## src/rtl/mem_addr_pkg.sv

```systemverilog
// rtl/mem_addr_pkg.sv - shared FSM state type and width helper for mem_addr_unit
package mem_addr_pkg;

  // Access sequencer states; the encodings are fixed so debug probes read consistently.
  typedef enum logic [1:0] {
    ST_IDLE = 2'd0,
    ST_REQ  = 2'd1,
    ST_DONE = 2'd2,
    ST_ERR  = 2'd3
  } state_e;

  // BurstLen carries (words - 1); a single-word unit still needs one bit on the port.
  function automatic int burst_len_w(input int burst_max);
    return (burst_max > 1) ? $clog2(burst_max) : 1;
  endfunction

endpackage

```

## src/rtl/wait_timer.sv

```systemverilog
// rtl/wait_timer.sv - per-word acknowledge wait counter with expiry flag
module wait_timer #(
  parameter int MAX_WAIT = 15
) (
  input  logic clk,
  input  logic rst,
  input  logic clr_i,
  input  logic en_i,
  output logic expired_o
);

  localparam int CNT_W = $clog2(MAX_WAIT + 1);
  localparam logic [CNT_W-1:0] LIMIT = CNT_W'(MAX_WAIT);

  logic [CNT_W-1:0] cnt_q, cnt_d;

  // Count unacknowledged cycles; saturate at the limit so the flag stays stable.
  always_comb begin
    cnt_d = cnt_q;
    if (clr_i) begin
      cnt_d = '0;
    end else if (en_i && (cnt_q != LIMIT)) begin
      cnt_d = cnt_q + CNT_W'(1);
    end
  end

  // Counter register, cleared asynchronously with the rest of the unit.
  always_ff @(posedge clk or posedge rst) begin
    if (rst) begin
      cnt_q <= '0;
    end else begin
      cnt_q <= cnt_d;
    end
  end

  assign expired_o = (cnt_q == LIMIT);

endmodule

```

## src/rtl/mem_addr_unit.sv

```systemverilog
// rtl/mem_addr_unit.sv - memory address register with burst access sequencer and timeout
module mem_addr_unit
  import mem_addr_pkg::*;
#(
  parameter int ADDR_W    = 9,
  parameter int DATA_W    = 32,
  parameter int BURST_MAX = 4,
  parameter int MAX_WAIT  = 15
) (
  input  logic                                clk,
  input  logic                                Clear,
  input  logic                                MARIn,
  input  logic                                MARInc,
  input  logic [DATA_W-1:0]                   BusMuxOut,
  input  logic                                ReadStart,
  input  logic                                WriteStart,
  input  logic [burst_len_w(BURST_MAX)-1:0]   BurstLen,
  input  logic                                MemAck,
  output logic [ADDR_W-1:0]                   AddressOut,
  output logic                                MemReq,
  output logic                                MemWe,
  output logic                                Busy,
  output logic                                Done,
  output logic                                Timeout
);

  localparam int BL_W = burst_len_w(BURST_MAX);

  state_e            state_q, state_d;
  logic [ADDR_W-1:0] addr_q, addr_d;
  logic              we_q, we_d;
  logic [BL_W-1:0]   remaining_q, remaining_d;
  logic              timeout_q, timeout_d;
  logic              wait_expired;
  logic              unused_bus;

  // Only the low ADDR_W bits of the bus address the memory.
  assign unused_bus = ^BusMuxOut;

  // The wait counter runs only while a word is outstanding and restarts on every ack.
  wait_timer #(
    .MAX_WAIT (MAX_WAIT)
  ) u_wait_timer (
    .clk       (clk),
    .rst       (Clear),
    .clr_i     ((state_q != ST_REQ) || MemAck),
    .en_i      (state_q == ST_REQ),
    .expired_o (wait_expired)
  );

  // Next-state logic: address updates and starts are accepted only in IDLE.
  always_comb begin
    state_d     = state_q;
    addr_d      = addr_q;
    we_d        = we_q;
    remaining_d = remaining_q;
    timeout_d   = timeout_q;
    case (state_q)
      ST_IDLE: begin
        if (MARIn) begin
          addr_d = BusMuxOut[ADDR_W-1:0];
        end else if (MARInc) begin
          addr_d = addr_q + ADDR_W'(1);
        end
        if (ReadStart || WriteStart) begin
          we_d        = ~ReadStart;
          remaining_d = BurstLen;
          timeout_d   = 1'b0;
          state_d     = ST_REQ;
        end
      end
      ST_REQ: begin
        // An ack on the expiry edge still wins over the timeout.
        if (MemAck) begin
          addr_d = addr_q + ADDR_W'(1);
          if (remaining_q == '0) begin
            state_d = ST_DONE;
          end else begin
            remaining_d = remaining_q - BL_W'(1);
          end
        end else if (wait_expired) begin
          timeout_d = 1'b1;
          state_d   = ST_ERR;
        end
      end
      ST_DONE: state_d = ST_IDLE;
      ST_ERR:  state_d = ST_IDLE;
      default: state_d = ST_IDLE;
    endcase
  end

  // State and datapath registers; Clear aborts any access immediately.
  always_ff @(posedge clk or posedge Clear) begin
    if (Clear) begin
      state_q     <= ST_IDLE;
      addr_q      <= '0;
      we_q        <= 1'b0;
      remaining_q <= '0;
      timeout_q   <= 1'b0;
    end else begin
      state_q     <= state_d;
      addr_q      <= addr_d;
      we_q        <= we_d;
      remaining_q <= remaining_d;
      timeout_q   <= timeout_d;
    end
  end

  assign AddressOut = addr_q;
  assign MemReq     = (state_q == ST_REQ);
  assign MemWe      = (state_q == ST_REQ) && we_q;
  assign Busy       = (state_q != ST_IDLE);
  assign Done       = (state_q == ST_DONE);
  assign Timeout    = timeout_q;

endmodule

```

## config.mk

```make
export PLATFORM = ihp-sg13g2
export DESIGN_NAME = mem_addr_unit
export DESIGN_NICKNAME = d
export VERILOG_FILES = /design/src/rtl/mem_addr_pkg.sv /design/src/rtl/wait_timer.sv /design/src/rtl/mem_addr_unit.sv
export SDC_FILE = /design/constraint.sdc
export NUM_CORES = 1
export LEC_CHECK = 0
export BUFFER_PORTS_ARGS = -buffer_cell sg13g2_buf_4
export CORE_UTILIZATION = 30
export CTS_CLUSTER_DIAMETER = 30
export DETAILED_ROUTE_END_ITERATION = 10
export HOLD_SLACK_MARGIN = 0.12
export MAX_ROUTING_LAYER = Metal4
export PLACE_DENSITY = 0.6
export SYNTH_ARGS = -nofsm -noshare
export SYNTH_HDL_FRONTEND = slang
export SYNTH_HIERARCHICAL = 1
export SYNTH_SLANG_ARGS = --single-unit
```

## constraint.sdc

```tcl
create_clock -name clk -period 1.02 [get_ports clk]
set_input_delay 0 -clock clk [delete_from_list [all_inputs] [get_ports clk]]
set_output_delay 0 -clock clk [all_outputs]
set_load 0.01 [all_outputs]
```

==> flow_summary.toml <==
[floorplan]
ios = 55
die_w_um = 117.2
n_tap_cell = 0
die_y_um = 117.2
dieArea_mm2 = 0.01374
rows = 21
core_mm2 = 0.006477
initial_core_util_pct = 31.32

[hold_path]
worstHoldStart = "MARIn"
whs_path_depth = 4
min_path_type = "input pin to register"
hold_end = "AddressOut[2]"

[timing]
skew_ps = 9.546
setup_viol = 0
fin_ws_ps = 64.11
finalCritPeriodShare_pct = 93.71
drv_fanout = 0
hold_viol_final = 0
maxSlewViolCount = 0
fin_crit_ps = 955.9
max_freq_mhz = 1046
timing_worst_slew_pin_value_ps = 219.9
slew_headroom_pct = 91.23

[synth]
synth-simple-area-share_pct = 28.80
synth_nets = 174
syn-cell-area_mm2 = 0.002028
yosys-mux-area-fraction_pct = 1.789
synth_seq_cells = 19
synth_compound_gate_area_share_pct = 17.17
seq_area_frac_synth_pct = 45.89
syn_inst = 133
synth_comb_area_leader = "simple AND/OR/NAND/NOR gates"
post_synth.cell_area_avg_um2 = 15.25
yosysWarnings = 4
yosys.cell_types.count = 29
synth_xor_area_share_pct = 0

[job]
maxCapViolations = 0

[pwr]
intPower_uw = 2313
power_uw = 3356
sw_frac_of_total_pct = 31.06
p_leak_uw = 0.2420
p_clk_share_pct = 10.8
p_seq_share_pct = 45.0
pwr_density_cell_mw_per_mm2 = 1147
irDropWorstVdd_v = 0.01187
switchingPower_uw = 1042
power_frac_comb_pct = 44.2

[cts]
cts_buffers = 5
cts_tree = "done"
cts_root_buf = "buf_4"
clock_path_buffers = 2
clock_latency_ps = 190
cts_sinks = 19
clk_pin_slew_ps = 50
htree_levels = 2

[worst_setup_path]
crit_path_cell_trace = "nand4_1, nor3_2, o21ai_1, a221oi_1"
rr_worst_depth = 4
crit_slowest_cell = "dfrbpq_2"
rr_endpoint = "AddressOut[8]"
start_kind = "register"
crit_path_max_fanout = 4
r2r_slack_ps = 60
end_kind = "register"
required_ps = 1070
arrival_ps = 1000
critPathMaxStageDelay_ps = 210
r2r_start = "AddressOut[4]"
worstSetupPathType = "register to register"

[cells_and_area]
area_growth_syn_to_layout_pct = 44.28
final_common_cell = "buf_4"
regArea_um2 = 934.4
instances_no_fill = 203
insertedDiodeCount = 0
fin_area_mm2 = 0.002927
fin_util_pct = 45.18
final_cell_mix = "36 x buf_4, 20 x buf_1, 17 x dfrbpq_1"
nets = 245
multi_input_area_um2 = 974.3
n_fill_cell = 396
drive_above_1_share_pct = 25.12

[detailed_routing]
ant_nets = 0
drt_iter0_drc = 46
metal2_length_um = 2602
via_per_inst = 5.567
wire_per_inst_um = 21.62
remaining_drc_errors = 0
wl_metal4_um = 30
routed_wl_um = 4389
wl_metal3_um = 1756
dr.pass1.iters = 4
vias = 1130

[placement]
placed_cell_area_mm2 = 0.002613
port_buffers = 31
gp_congestion = 0.5952
pre_cts_slack_ps = 40.12
dpl.hpwl_um = 3470
place_inst = 181

[global_route]
grt_antenna_before_repair = 0
grt-ovfl-total = 0
grt_max_degree = 9
grt_pass1_wl_um = 7279
grt_pass1_vias = 1239
grt_usage_pct = 6.657

[status]
status = "finished clean"
==> worst max-delay path, delay by kind of cell (launching register included) <==
kind / cells / cell delay (ps)
AO/OA/AOI/OAI: 2 / 260
flip-flops: 1 / 210
AND/OR/NAND/NOR: 2 / 350
==> layer usage <==
| layer | track usage (%) | vias up | share of wire (%) |
|---|---|---|---|
| Metal4 | 0 | 0 | 0.68 |
| Metal1 | - | 628 | - |
| Metal5 | - | - | 0 |
| Metal3 | 7.150 | 8 | 40 |
| Metal2 | 12.66 | 494 | 59 |
==> registers in the layout, indices dropped and copies added, names as in the netlist <==
signal              count
AddressOut              9
u_wait_timer/cnt_q      4
remaining_q             2
state_q                 2
Timeout                 1
we_q                    1
==> power groups by stage <==
stage	logic, uW	clock network [uW]	registers (uW)
global route	1660	412	1540
floorplan	725	0	1560
global placement	1400	0	1510
detailed placement	1430	0	1520
CTS	1470	375	1510
finish	1480	363	1510
==> logic make-up after synthesis <==
logic type / after synthesis
buffers and inverters: 20
multiplexers: 2
AND/OR/NAND/NOR: 58
AO/OA/AOI/OAI: 34
flip-flops: 19
==> synthesized netlist by cell type <==
cell type / number / area (um^2)
a21oi_1: 8 / 72.58
and4_1: 4 / 58.06
inv_1: 15 / 81.65
buf_2: 2 / 18.14
or2_1: 1 / 9.072
nor3_2: 2 / 32.66
nand2b_2: 1 / 14.52
nand3b_1: 2 / 25.40
nor4_2: 1 / 21.77
inv_2: 1 / 7.258
nand2_1: 5 / 36.29
a21o_1: 4 / 50.80
nor2_1: 9 / 65.32
nand4_1: 3 / 32.66
dfrbpq_1: 19 / 930.8
buf_4: 1 / 14.52
nor2_2: 2 / 21.77
buf_1: 1 / 7.258
or4_1: 1 / 14.52
and2_1: 5 / 45.36
a22oi_1: 5 / 54.24
mux2_1: 2 / 36.29
a221oi_1: 3 / 43.55
nand2b_1: 4 / 36.29
nand3_1: 7 / 63.50
and3_1: 2 / 25.40
nor2b_1: 2 / 18.14
o21ai_1: 14 / 127.0
nor3_1: 7 / 63.50
==> timing repair <==
item / CTS / global route
hold buffers: 12 / 0
setup buffers: 0 / 4
endpoints found under the hold margin: 22 / 0
setup endpoints to repair: 0 / 9
resized for setup: 0 / 4
==> layout make-up <==
type | count | share of cell area, %
Clock buffer | 5 | 2.480
Clock inverter | 1 | 0.1860
Inverter | 16 | 3.038
Multi-Input combinational cell | 94 | 33.29
Sequential cell | 19 | 31.93
Timing Repair Buffer | 68 | 29.08
==> worst max path at each step <==
stage / start / endpoint / slack, ps / depth (start not counted)
3_3_place_gp: state_q[1] / AddressOut[6] / 90 / 6
5_1_grt: AddressOut[5] / AddressOut[8] / -10 / 4
4_1_cts: state_q[1] / u_wait_timer/cnt_q[1] / 30 / 5
6_report: AddressOut[4] / AddressOut[8] / 60 / 4
2_1_floorplan: state_q[1] / u_wait_timer/cnt_q[2] / 50 / 6
3_5_place_dp: state_q[1] / u_wait_timer/cnt_q[1] / 40 / 5
==> through the flow <==
stage | hold WS (ps) | TNS, ps
detailed placement | 152.7 | 0
floorplan | 71.52 | 0
finish | 133.3 | 0
CTS | 128.2 | 0
global placement | 153.2 | 0
global route | 143.2 | -9.502
No activity file was read; power rests on OpenSTA's default activity.
